## config.mk

```make
export PLATFORM = ihp-sg13g2
export DESIGN_NAME = time_set_controller
export DESIGN_NICKNAME = d
export VERILOG_FILES = /design/src/rtl/time_set_pkg.sv /design/src/rtl/edge_detector.sv /design/src/rtl/time_set_controller.sv
export SDC_FILE = /design/constraint.sdc
export NUM_CORES = 1
export LEC_CHECK = 0
export ABC_AREA = 0
export CAP_MARGIN = 15
export CORE_UTILIZATION = 33
export CTS_CLUSTER_DIAMETER = 150
export DETAILED_ROUTE_END_ITERATION = 7
export DONT_BUFFER_PORTS = 1
export GPL_ROUTABILITY_DRIVEN = 0
export GPL_TIMING_DRIVEN = 1
export PLACE_DENSITY = 0.44
export SLEW_MARGIN = 5
export SYNTH_ARGS = -nofsm -noshare
export SYNTH_HDL_FRONTEND = slang
export SYNTH_SLANG_ARGS = --single-unit
```

## constraint.sdc

```tcl
create_clock -name clk -period 1.2 [get_ports clk]
set_input_delay 0.06 -clock clk [delete_from_list [all_inputs] [get_ports clk]]
set_output_delay 0.06 -clock clk [all_outputs]
set_load 0.02 [all_outputs]
```

## src/rtl/time_set_pkg.sv

```systemverilog
// ============================================================================
// Module      : time_set_pkg
// Description : Shared types and constants for the time-set controller.
// Revision    : 1.0 - initial release
// ============================================================================
`default_nettype none

package time_set_pkg;

    localparam int HOUR_W = 5;
    localparam int MIN_W  = 6;
    localparam int SEC_W  = 6;

    // Bit positions inside the button / event vector
    localparam int EV_W   = 3;
    localparam int EV_AUM = 0;
    localparam int EV_DIS = 1;
    localparam int EV_SEL = 2;

    typedef enum logic [1:0] {
        ST_IDLE   = 2'd0,
        ST_LOCK   = 2'd1,
        ST_EXEC   = 2'd2,
        ST_STROBE = 2'd3
    } state_e;

    typedef enum logic [1:0] {
        FIELD_NONE = 2'd0,
        FIELD_HOUR = 2'd1,
        FIELD_MIN  = 2'd2,
        FIELD_SEC  = 2'd3
    } field_e;

    typedef enum logic [1:0] {
        CMD_NOP    = 2'd0,
        CMD_SELECT = 2'd1,
        CMD_INC    = 2'd2,
        CMD_DEC    = 2'd3
    } cmd_e;

    // Field select wins; simultaneous up and down cancel each other
    function automatic cmd_e decode_cmd(input logic [EV_W-1:0] ev);
        cmd_e cmd;
        cmd = CMD_NOP;
        if (ev[EV_SEL]) begin
            cmd = CMD_SELECT;
        end else if (ev[EV_AUM] ^ ev[EV_DIS]) begin
            cmd = ev[EV_AUM] ? CMD_INC : CMD_DEC;
        end
        return cmd;
    endfunction

endpackage

`default_nettype wire

```

## src/rtl/edge_detector.sv

```systemverilog
// ============================================================================
// Module      : edge_detector
// Description : Per-bit rising-edge detector with registered history.
// Revision    : 1.0 - initial release
// ============================================================================
`default_nettype none

module edge_detector #(
    parameter int WIDTH = 1
) (
    input  logic             clk,
    input  logic             rst_n,
    input  logic [WIDTH-1:0] din,
    output logic [WIDTH-1:0] rise
);

    logic [WIDTH-1:0] prev_q;
    logic [WIDTH-1:0] prev_d;

    always_comb begin
        prev_d = din;
    end

    always_ff @(posedge clk or negedge rst_n) begin
        if (!rst_n) begin
            prev_q <= '0;
        end else begin
            prev_q <= prev_d;
        end
    end

    assign rise = din & ~prev_q;

endmodule

`default_nettype wire

```

## src/rtl/time_set_controller.sv

```systemverilog
// ============================================================================
// Module      : time_set_controller
// Description : Button-driven hour/minute/second editor with RTC write strobe.
// Revision    : 1.0 - initial release
// ============================================================================
`default_nettype none

module time_set_controller
    import time_set_pkg::*;
#(
    parameter int HOUR_MAX = 23,
    parameter int MIN_MAX  = 59,
    parameter int SEC_MAX  = 59
) (
    input  logic              clk,
    input  logic              reset,
    input  logic              aumentar,
    input  logic              disminuir,
    input  logic              funct_select,
    input  logic              sync_load,
    input  logic [HOUR_W-1:0] hora_in,
    input  logic [MIN_W-1:0]  minuto_in,
    input  logic [SEC_W-1:0]  segundo_in,
    output logic              chip_select,
    output logic [HOUR_W-1:0] hora,
    output logic [MIN_W-1:0]  minuto,
    output logic [SEC_W-1:0]  segundo,
    output logic [1:0]        field,
    output logic              write_strobe,
    output logic              busy
);

    localparam logic [HOUR_W-1:0] C_HOUR_MAX = HOUR_MAX[HOUR_W-1:0];
    localparam logic [MIN_W-1:0]  C_MIN_MAX  = MIN_MAX[MIN_W-1:0];
    localparam logic [SEC_W-1:0]  C_SEC_MAX  = SEC_MAX[SEC_W-1:0];

    logic [EV_W-1:0]   btn;
    logic [EV_W-1:0]   rise;

    state_e            state_q,   state_d;
    logic [EV_W-1:0]   ev_q,      ev_d;
    cmd_e              cmd_q,     cmd_d;
    field_e            field_q,   field_d;
    logic [HOUR_W-1:0] hora_q,    hora_d;
    logic [MIN_W-1:0]  minuto_q,  minuto_d;
    logic [SEC_W-1:0]  segundo_q, segundo_d;
    logic              strobe_q,  strobe_d;

    assign btn = {funct_select, disminuir, aumentar};

    edge_detector #(
        .WIDTH (EV_W)
    ) u_edge_detector (
        .clk   (clk),
        .rst_n (reset),
        .din   (btn),
        .rise  (rise)
    );

    always_comb begin
        state_d   = state_q;
        ev_d      = ev_q;
        cmd_d     = cmd_q;
        field_d   = field_q;
        hora_d    = hora_q;
        minuto_d  = minuto_q;
        segundo_d = segundo_q;
        strobe_d  = 1'b0;

        case (state_q)
            ST_IDLE: begin
                if (|rise) begin
                    ev_d    = rise;
                    state_d = ST_LOCK;
                end else if (sync_load && (field_q == FIELD_NONE)) begin
                    hora_d    = (hora_in    > C_HOUR_MAX) ? C_HOUR_MAX : hora_in;
                    minuto_d  = (minuto_in  > C_MIN_MAX)  ? C_MIN_MAX  : minuto_in;
                    segundo_d = (segundo_in > C_SEC_MAX)  ? C_SEC_MAX  : segundo_in;
                end
            end
            ST_LOCK: begin
                cmd_d   = decode_cmd(ev_q);
                state_d = ST_EXEC;
            end
            ST_EXEC: begin
                state_d = ST_STROBE;
                case (cmd_q)
                    CMD_SELECT: field_d = field_e'(field_q + 2'd1);
                    CMD_INC, CMD_DEC: begin
                        case (field_q)
                            FIELD_HOUR: begin
                                strobe_d = 1'b1;
                                if (cmd_q == CMD_INC) begin
                                    hora_d = (hora_q == C_HOUR_MAX) ? '0 : hora_q + HOUR_W'(1);
                                end else begin
                                    hora_d = (hora_q == '0) ? C_HOUR_MAX : hora_q - HOUR_W'(1);
                                end
                            end
                            FIELD_MIN: begin
                                strobe_d = 1'b1;
                                if (cmd_q == CMD_INC) begin
                                    minuto_d = (minuto_q == C_MIN_MAX) ? '0 : minuto_q + MIN_W'(1);
                                end else begin
                                    minuto_d = (minuto_q == '0) ? C_MIN_MAX : minuto_q - MIN_W'(1);
                                end
                            end
                            FIELD_SEC: begin
                                strobe_d = 1'b1;
                                if (cmd_q == CMD_INC) begin
                                    segundo_d = (segundo_q == C_SEC_MAX) ? '0 : segundo_q + SEC_W'(1);
                                end else begin
                                    segundo_d = (segundo_q == '0) ? C_SEC_MAX : segundo_q - SEC_W'(1);
                                end
                            end
                            default: ;
                        endcase
                    end
                    default: ;
                endcase
            end
            ST_STROBE: state_d = ST_IDLE;
            default:   state_d = ST_IDLE;
        endcase
    end

    always_ff @(posedge clk or negedge reset) begin
        if (!reset) begin
            state_q   <= ST_IDLE;
            ev_q      <= '0;
            cmd_q     <= CMD_NOP;
            field_q   <= FIELD_NONE;
            hora_q    <= '0;
            minuto_q  <= '0;
            segundo_q <= '0;
            strobe_q  <= 1'b0;
        end else begin
            state_q   <= state_d;
            ev_q      <= ev_d;
            cmd_q     <= cmd_d;
            field_q   <= field_d;
            hora_q    <= hora_d;
            minuto_q  <= minuto_d;
            segundo_q <= segundo_d;
            strobe_q  <= strobe_d;
        end
    end

    // Capture register is frozen for the whole LOCK/EXEC/STROBE span
    assign chip_select  = (state_q != ST_IDLE);
    assign busy         = (state_q != ST_IDLE);
    assign field        = field_q;
    assign hora         = hora_q;
    assign minuto       = minuto_q;
    assign segundo      = segundo_q;
    assign write_strobe = strobe_q;

endmodule

`default_nettype wire

```

==> results_dict.tcl, run 1 <==
set metrics [dict create \
    status "completed" \
    power_frac_seq_pct 45.0 \
    io_buffers 0 \
    area_delta_synth_final_pct 14.17 \
    swShare_pct 37.80 \
    dieArea_um2 19800 \
    final_cell_mix "buf_1, dfrbpq_1, nand3_1" \
    dr.pass1.iters 4 \
    synth_fp_nets 281 \
    slew_viol_final 0 \
    synth_ff_type "dfrbpq_1" \
    multi_input_area_um2 1967 \
    grt_use_total_pct 5.710 \
    grt_overflow 0 \
    cts_tree "done" \
    instances_no_fill 313 \
    startpoint_type "flop" \
    crit_arrival_ns 1.22 \
    worstMarginPinSlew_ns 0.2643 \
    cp_cell_sequence "nor2b_1 -> a22oi_1 -> or2_2 -> a21oi_2 -> buf_2 -> mux2_1" \
    antenna_found_initial 0 \
    num_vias 1951 \
    fin_crit_sh_pct 92.46 \
    yosysSeqAreaShare_pct 39.85 \
    drt_iter0_drc 116 \
    tns_ns 0 \
    power_density_nw_per_um2 1176 \
    dieHeight_um 140.7 \
    worstPathRequired_ns 1.31 \
    num_rows 27 \
    avgSynthCellArea_um2 14.30 \
    p_total_mw 4.951 \
    initial_core_util_pct 34.38 \
    synth_top_area_share_pct 39.85 \
    p_clk_share_pct 10.7 \
    syn_inst 258 \
    nNetsFinal 336 \
    hold_viol_final 0 \
    p_leak_nw 418.9 \
    synthesis.area_um2 3689 \
    grt_pass1_vias 2007 \
    place_inst 285 \
    fmax_ghz 0.9013 \
    synth_area_leader_cell "dfrbpq_1" \
    die_w_um 140.7 \
    h-tree-depth 3 \
    ctsLongestPathBuffers 2 \
    crit_type "flop to flop" \
    rsz0062_at_grt "no" \
    final_common_cell "buf_1" \
    max_stage_delay_ns 0.22 \
    clock_latency_ns 0.23 \
    fin_util_pct 39.25 \
    grt_start_max_net_pins 31 \
    yosysUniqueCellTypes 34 \
    coreArea_um2 10730 \
    dpl_cell_area_um2 3885 \
    cts.reportedPaths.clkPinSlew_ns 0.04 \
    ys_seq_elements 30 \
    seq_area_um2 1470 \
    internal_power_mw 3.079 \
    drive_above_1_share_pct 10.86 \
    setup_viol 0 \
    taps 0 \
    critPathCaptureType "flop" \
    p_switching_mw 1.872 \
    grt_pass1_wl_um 12590 \
    antenna_cells 0 \
    slew_headroom_pct 89.46 \
    pre_cts_ws_ns 0.07312 \
    crit_slowest_cell "dfrbpq_1" \
    final_area_um2 4211 \
    fin_crit_ns 1.110 \
    clkSinkCount 30 \
    fill_cells 715 \
    drc 0 \
    vdd_drop_max_v 0.007591 \
    dpl.hpwl_um 6114 \
    worstPathMaxFanout 8 \
    combinationalPowerShare_pct 44.3 \
    cts_root_buf "buf_4" \
    final_antenna_net_count 0 \
    maxCapViolCount 0 \
    synth.area.top_cells "dfrbpq_1, nand3_1, o21ai_1" \
    hp-class "primary input to flop" \
    holdWs_ns 0.01967 \
    worst_slack_ns 0.09049 \
    yosysWarnings 1 \
    clock_skew_ns 0.008022 \
    avgRoutedWirePerCell_um 25.58 \
    routed_wirelength_um 8008 \
    vias_per_cell 6.233 \
    drv_fanout 0 \
    num_io_pins 45 \
    cts_inserted_buffers 9 \
]
## critical path: cells and delay by family, from the launching register on
kind	cells	cell delay (ns)
compound gates	2	0.20
flops	1	0.22
simple gates	2	0.25
mux	1	0.17
buf+inv	1	0.16
## registers in the layout, indices dropped and copies added, names as in the netlist
| signal | count |
|---|---|
| cmd_q | 2 |
| segundo | 6 |
| hora | 5 |
| field | 2 |
| u_edge_detector.prev_q | 3 |
| state_q | 2 |
| write_strobe | 1 |
| minuto | 6 |
| ev_q | 3 |
## area by class of cell
class / count / share of cell area [%]
clock buffer: 9 / 3.102
inverter: 19 / 2.585
clock inverter: 2 / 0.2585
multi-input combinational: 195 / 46.70
sequential: 30 / 34.90
timing repair buffer: 58 / 12.45
## synthesized netlist by cell type (all sizes together), types with 7 or more instances
library cell	n
o21ai	25
a21oi	19
nand2	14
nor3	11
xnor2	7
buf	14
nand3	28
nor2	13
dfrbpq	30
nor2b	7
inv	19
nand2b	16
a22oi	16
## per-layer routing
metal   routed length (um)  global-route usage, %  vias up
Metal1                   -                      -     1052
Metal2                4134                  13.68      868
Metal3                3750                  9.608       31
Metal4                 123                      0        0
Metal5                   0                      0        -
## cell families (layout without fill, tap and decap cells)
kind of cell	after synthesis	in the layout	synth area share, %
flops	30	30	39.85
simple gates	115	115	29.27
mux	3	3	1.525
compound gates	69	69	19.37
buf+inv	33	88	6.838
xor+xnor	8	8	3.149
## power groups by stage
| stage | Sequential [mW] | Combinational, mW | Clock, mW |
|---|---|---|---|
| 2_1_floorplan | 2.34 | 1.43 | 0 |
| 3_5_place_dp | 2.25 | 2.14 | 0 |
| 4_1_cts | 2.24 | 2.17 | 0.538 |
| 3_3_place_gp | 2.26 | 2.15 | 0 |
| 5_1_grt | 2.29 | 2.47 | 0.585 |
| 6_report | 2.23 | 2.19 | 0.528 |
## path summary, 6_finish.rpt
kind | startpoint | endpoint | slack, ns | depth (start not counted)
setup / recovery | state_q[1] | segundo[2] | 0.09 | 6
hold / removal | hora_in[1] | hora[1] | 0.02 | 2
setup reg to reg | state_q[1] | segundo[2] | 0.09 | 6
hold reg to reg | cmd_q[0] | cmd_q[0] | 0.33 | 2
max in group asynchronous | reset | u_edge_detector.prev_q[2] | 0.24 | 3
min in group asynchronous | reset | field[0] | 0.61 | 2
## timing repair
item / 4_1_cts / 5_1_grt
hold buffers: 6 / 0
endpoints found under the hold margin: 35 / 0
setup buffers: 0 / 7
gates resized for setup: 0 / 2
endpoints found under the setup margin: 0 / 6
(Power assumes the default switching activity.)
==> run 2: changes to the inputs <==
- CELL_PAD_IN_SITES_DETAIL_PLACEMENT: default -> 0
- CELL_PAD_IN_SITES_GLOBAL_PLACEMENT: default -> 1
- PLACE_DENSITY: 0.44 -> 0.55
==> results_dict.tcl, run 2 (synthesis results as in run 1) <==
set metrics [dict create \
    taps 0 \
    startpoint_type "flop" \
    num_vias 1999 \
    grt_overflow 0 \
    area_delta_synth_final_pct 14.66 \
    fin_crit_ns 1.103 \
    drt_iter0_drc 123 \
    final_antenna_net_count 0 \
    grt_start_max_net_pins 31 \
    clkSinkCount 30 \
    dieHeight_um 140.7 \
    slew_viol_final 0 \
    path_buf_inv 1 \
    coreArea_um2 10730 \
    worstPathRequired_ns 1.31 \
    ctsLongestPathBuffers 2 \
    dpl.hpwl_um 6138 \
    grt_pass1_wl_um 12900 \
    crit_slowest_cell "dfrbpq_1" \
    rr_worst_depth 7 \
    status "completed" \
    highest_layer "Metal4" \
    crit_family "simple AND/OR/NAND/NOR gates" \
    h-tree-depth 3 \
    clock_latency_ns 0.23 \
    antenna_cells 0 \
    cp_cell_sequence "nand2b_2 -> buf_1 -> nor3_1 -> or2_1 -> nand3_1 -> a21oi_1 -> o21ai_1" \
    crit_type "flop to flop" \
    timing.rr.start "cmd_q[0]" \
    pre_cts_ws_ns 0.06589 \
    clock_skew_ns 0.005273 \
    hp-class "primary input to flop" \
    routed_wirelength_um 8395 \
    holdWs_ns 0.01267 \
    wl_metal2_um 4389 \
    dr.pass1.iters 4 \
    grt_use_total_pct 5.966 \
    worst_slack_ns 0.09711 \
    nNetsFinal 338 \
    power_density_nw_per_um2 1172 \
    cts_root_buf "buf_4" \
    wl_metal3_um 3805 \
    grt_pass1_vias 2016 \
    wl_metal4_um 200 \
    rrSetupSlack_ns 0.1 \
    io_buffers 0 \
    final_common_cell "buf_1" \
    min_path_cells 2 \
    cts.reportedPaths.clkPinSlew_ns 0.04 \
    worstPathMaxFanout 5 \
    r2r-end "hora[3]" \
    setup_viol 0 \
    hold_path_end "minuto[4]" \
    fill_cells 714 \
    vias_per_cell 6.346 \
    cts_inserted_buffers 9 \
    max_stage_delay_ns 0.21 \
    drive_above_1_share_pct 11.75 \
    vdd_drop_max_v 0.009527 \
    fin_crit_sh_pct 91.91 \
    dieArea_um2 19800 \
    antenna_found_initial 0 \
    slew_headroom_pct 90.06 \
    initial_core_util_pct 34.38 \
    crit_arrival_ns 1.21 \
    worstMarginPinSlew_ns 0.2491 \
    cts_tree "done" \
    num_rows 27 \
    p_leak_nw 419.0 \
    final_cell_mix "buf_1, dfrbpq_1, nand3_1" \
    drc 0 \
    drv_fanout 0 \
    fmax_ghz 0.9067 \
    die_w_um 140.7 \
    critPathCaptureType "flop" \
    avgRoutedWirePerCell_um 26.65 \
    maxCapViolCount 0 \
    hold_viol_final 0 \
    min-delay-start "minuto_in[4]" \
    num_io_pins 45 \
]
run 2: cell types whose count changed in the layout (fill, tap and decap cells not counted), sizes merged:
cell and change:
dlygate4sd3 +1, buf +1
run 2: how the worst max path moves through the flow:
stage,cells after the start,end,start,slack (ns)
3_3_place_gp,6,minuto[4],cmd_q[1],0.05
2_1_floorplan,6,minuto[2],minuto[0],0.14
5_1_grt,7,segundo[3],cmd_q[0],-0.01
4_1_cts,1,segundo[2],reset,0.04
6_report,7,hora[3],cmd_q[0],0.1
3_5_place_dp,6,minuto[4],cmd_q[1],0.07
run 2: where the power goes:
part | internal [mW] | switching (mW)
registers | 1.91 | 0.348
clock network | 0.279 | 0.258
logic | 0.869 | 1.29
total | 3.06 | 1.90
run 2: timing repair:
item                                    CTS  global route
endpoints found under the setup margin    0             9
hold buffers                              6             1
setup buffers                             0            10
gates resized for setup                   0             2
endpoints found under the hold margin    35             1
run 2: worst reg2reg max path: cells and delay by family (launching register included):
| kind | cells | stage delay (ns) |
|---|---|---|
| buffers and inverters | 1 | 0.09 |
| DFF | 1 | 0.21 |
| and+or+nand+nor | 4 | 0.51 |
| AOI/OAI and AO/OA | 2 | 0.17 |
run 2: stage by stage:
stage	TNS [ns]	total power [mW]	instance area [um^2]	utilization (%)	cells
final	0	4.956	4229	39.42	315
after global routing	-0.01307	5.358	4229	39.42	315
after CTS	0	4.944	4090	38.12	299
after detailed placement	0	4.369	3850	35.89	282
after global placement	0	4.389	3850	35.89	282
after floorplan	0	3.767	3689	-	258
run 2: area by class of cell:
class / instances / area [um^2] / area share [%]
inverter: 19 / 108.9 / 2.574
clock buffer: 9 / 130.6 / 3.089
clock inverter: 2 / 10.89 / 0.2574
timing repair buffer: 60 / 531.6 / 12.57
multi-input combinational: 195 / 1978 / 46.76
sequential: 30 / 1470 / 34.75
run 2: per-layer routing:
layer,vias to the layer above,track usage (%)
Metal5,-,0
Metal2,918,14.70
Metal4,0,0
Metal1,1052,-
Metal3,29,9.734
==> run 3: changes to the inputs <==
- CORE_UTILIZATION: 33 -> 48
- PLACE_DENSITY: 0.55 -> 0.78
==> results_dict.tcl, run 3 (synthesis results as in run 1) <==
set metrics [dict create \
    cts_root_buf "buf_4" \
    rrSetupSlack_ns 0.07 \
    status "completed" \
    antenna_cells 0 \
    cts_tree "done" \
    drv_fanout 0 \
    crit_end "hora[4]" \
    drc 0 \
    setup_viol 0 \
    cts_inserted_buffers 9 \
    dpl_cell_area_um2 3830 \
    cts.reportedPaths.clkPinSlew_ns 0.04 \
    taps 0 \
    worstMarginPinSlew_ns 0.2522 \
    vdd_drop_max_v 0.008823 \
    dr.pass1.iters 4 \
    grt_overflow 0 \
    num_io_pins 45 \
    die_w_um 122.7 \
    fin_crit_ns 1.129 \
    dieHeight_um 122.7 \
    worstPathRequired_ns 1.31 \
    place_inst 276 \
    cp-startpoint "field[0]" \
    drt_iter0_drc 83 \
    p_leak_nw 214.5 \
    grt_pass1_vias 1924 \
    grt_use_total_pct 6.992 \
    vias_per_cell 6.396 \
    tns_ns 0 \
    instances_no_fill 303 \
    h-tree-depth 3 \
    io_buffers 0 \
    max_stage_delay_ns 0.21 \
    crit_slowest_cell "dfrbpq_1" \
    maxCapViolCount 0 \
    avgRoutedWirePerCell_um 25.14 \
    drive_above_1_share_pct 11.55 \
    power_density_nw_per_um2 1173 \
    num_rows 22 \
    ctsLongestPathBuffers 2 \
    hp-class "primary input to flop" \
    combinationalPowerShare_pct 42.6 \
    critPathCaptureType "flop" \
    cp_cell_sequence "nor2_1 -> a22oi_1 -> or2_2 -> a21oi_2 -> buf_1 -> nor2b_1 -> o21ai_1" \
    fmax_ghz 0.8857 \
    nNetsFinal 326 \
    worstPathMaxFanout 5 \
    slew_headroom_pct 89.94 \
    slew_viol_final 0 \
    antenna_found_initial 0 \
    rsz0062_at_grt "no" \
    timing.rr.start "field[0]" \
    startpoint_type "flop" \
    r2r-end "hora[4]" \
    grt_start_max_net_pins 31 \
    swShare_pct 37.75 \
    coreArea_um2 7265 \
    internal_power_mw 3.062 \
    num_vias 1938 \
    p_switching_mw 1.857 \
    clock_latency_ns 0.23 \
    initial_core_util_pct 50.77 \
    crit_arrival_ns 1.24 \
    fin_crit_sh_pct 94.09 \
    grt_pass1_wl_um 11970 \
    routed_wirelength_um 7618 \
    fin_util_pct 57.72 \
    clock_skew_ns 0.006608 \
    pre_cts_ws_ns 0.03991 \
    p_clk_share_pct 11.0 \
    fill_cells 405 \
    area_delta_synth_final_pct 13.67 \
    dpl.hpwl_um 5524 \
    crit_type "flop to flop" \
    final_antenna_net_count 0 \
    worst_slack_ns 0.07093 \
    rr_worst_depth 7 \
    clkSinkCount 30 \
    final_cell_mix "buf_1, dfrbpq_1, nand3_1" \
    final_area_um2 4193 \
    dieArea_um2 15050 \
    power_frac_seq_pct 46.4 \
    hold_viol_final 0 \
    final_common_cell "buf_1" \
]
## run 3: timing repair
action / in CTS / in global routing
hold buffers: 7 / 0
setup buffers: 0 / 4
endpoints found under the setup margin: 0 / 9
gates resized for setup: 0 / 2
hold endpoints to repair: 36 / 0
## run 3: critical path, delay by kind of cell, from the launching register on
kind                   cells  cell delay (ns)
buffers and inverters      1             0.14
flip-flops                 1             0.21
AO/OA/AOI/OAI              3             0.23
AND/OR/NAND/NOR            3             0.42
## run 3: final cells by class
| class | instances | area, um^2 | area share, % |
|---|---|---|---|
| sequential | 30 | 1471 | 35.09 |
| inverter | 19 | 108.9 | 2.596 |
| multi-input combinational | 195 | 1974 | 47.08 |
| timing repair buffer | 48 | 497.1 | 11.86 |
| clock inverter | 2 | 10.89 | 0.2596 |
| clock buffer | 9 | 130.6 | 3.116 |
## run 3: metrics by stage
stage               hold slack, ns  power (mW)
floorplan                  0.09223       3.767
global placement           0.09258       4.299
detailed placement         0.09261       4.296
CTS                        0.02105       4.861
global route              0.007123       5.279
finish                     0.02787       4.919
## run 3: worst min path at each step
| stage | slack, ns | cells after the start | start | end |
|---|---|---|---|---|
| floorplan | 0.09 | 0 | aumentar | u_edge_detector.prev_q[0] |
| global placement | 0.09 | 0 | funct_select | u_edge_detector.prev_q[2] |
| detailed placement | 0.09 | 0 | disminuir | u_edge_detector.prev_q[1] |
| CTS | 0.02 | 2 | minuto_in[4] | minuto[4] |
| global route | 0.007 | 2 | minuto_in[4] | minuto[4] |
| finish | 0.03 | 2 | minuto_in[4] | minuto[4] |
## run 3: power groups by stage
stage	sequential (mW)	combinational [mW]	clock, mW
final	2.28	2.09	0.540
after CTS	2.29	2.03	0.542
after global routing	2.35	2.33	0.596
after floorplan	2.34	1.43	0
after detailed placement	2.30	2.00	0
after global placement	2.30	2.00	0
## run 3: per-layer routing
| metal | share of wire [%] | wire length [um] | track usage [%] | vias to the layer above |
|---|---|---|---|---|
| Metal2 | 53 | 4015 | 18.12 | 867 |
| Metal3 | 45 | 3418 | 10.77 | 41 |
| Metal4 | 2.4 | 180 | 0 | 2 |
| Metal1 | - | - | - | 1028 |
| Metal5 | 0.039 | 3 | 0 | - |
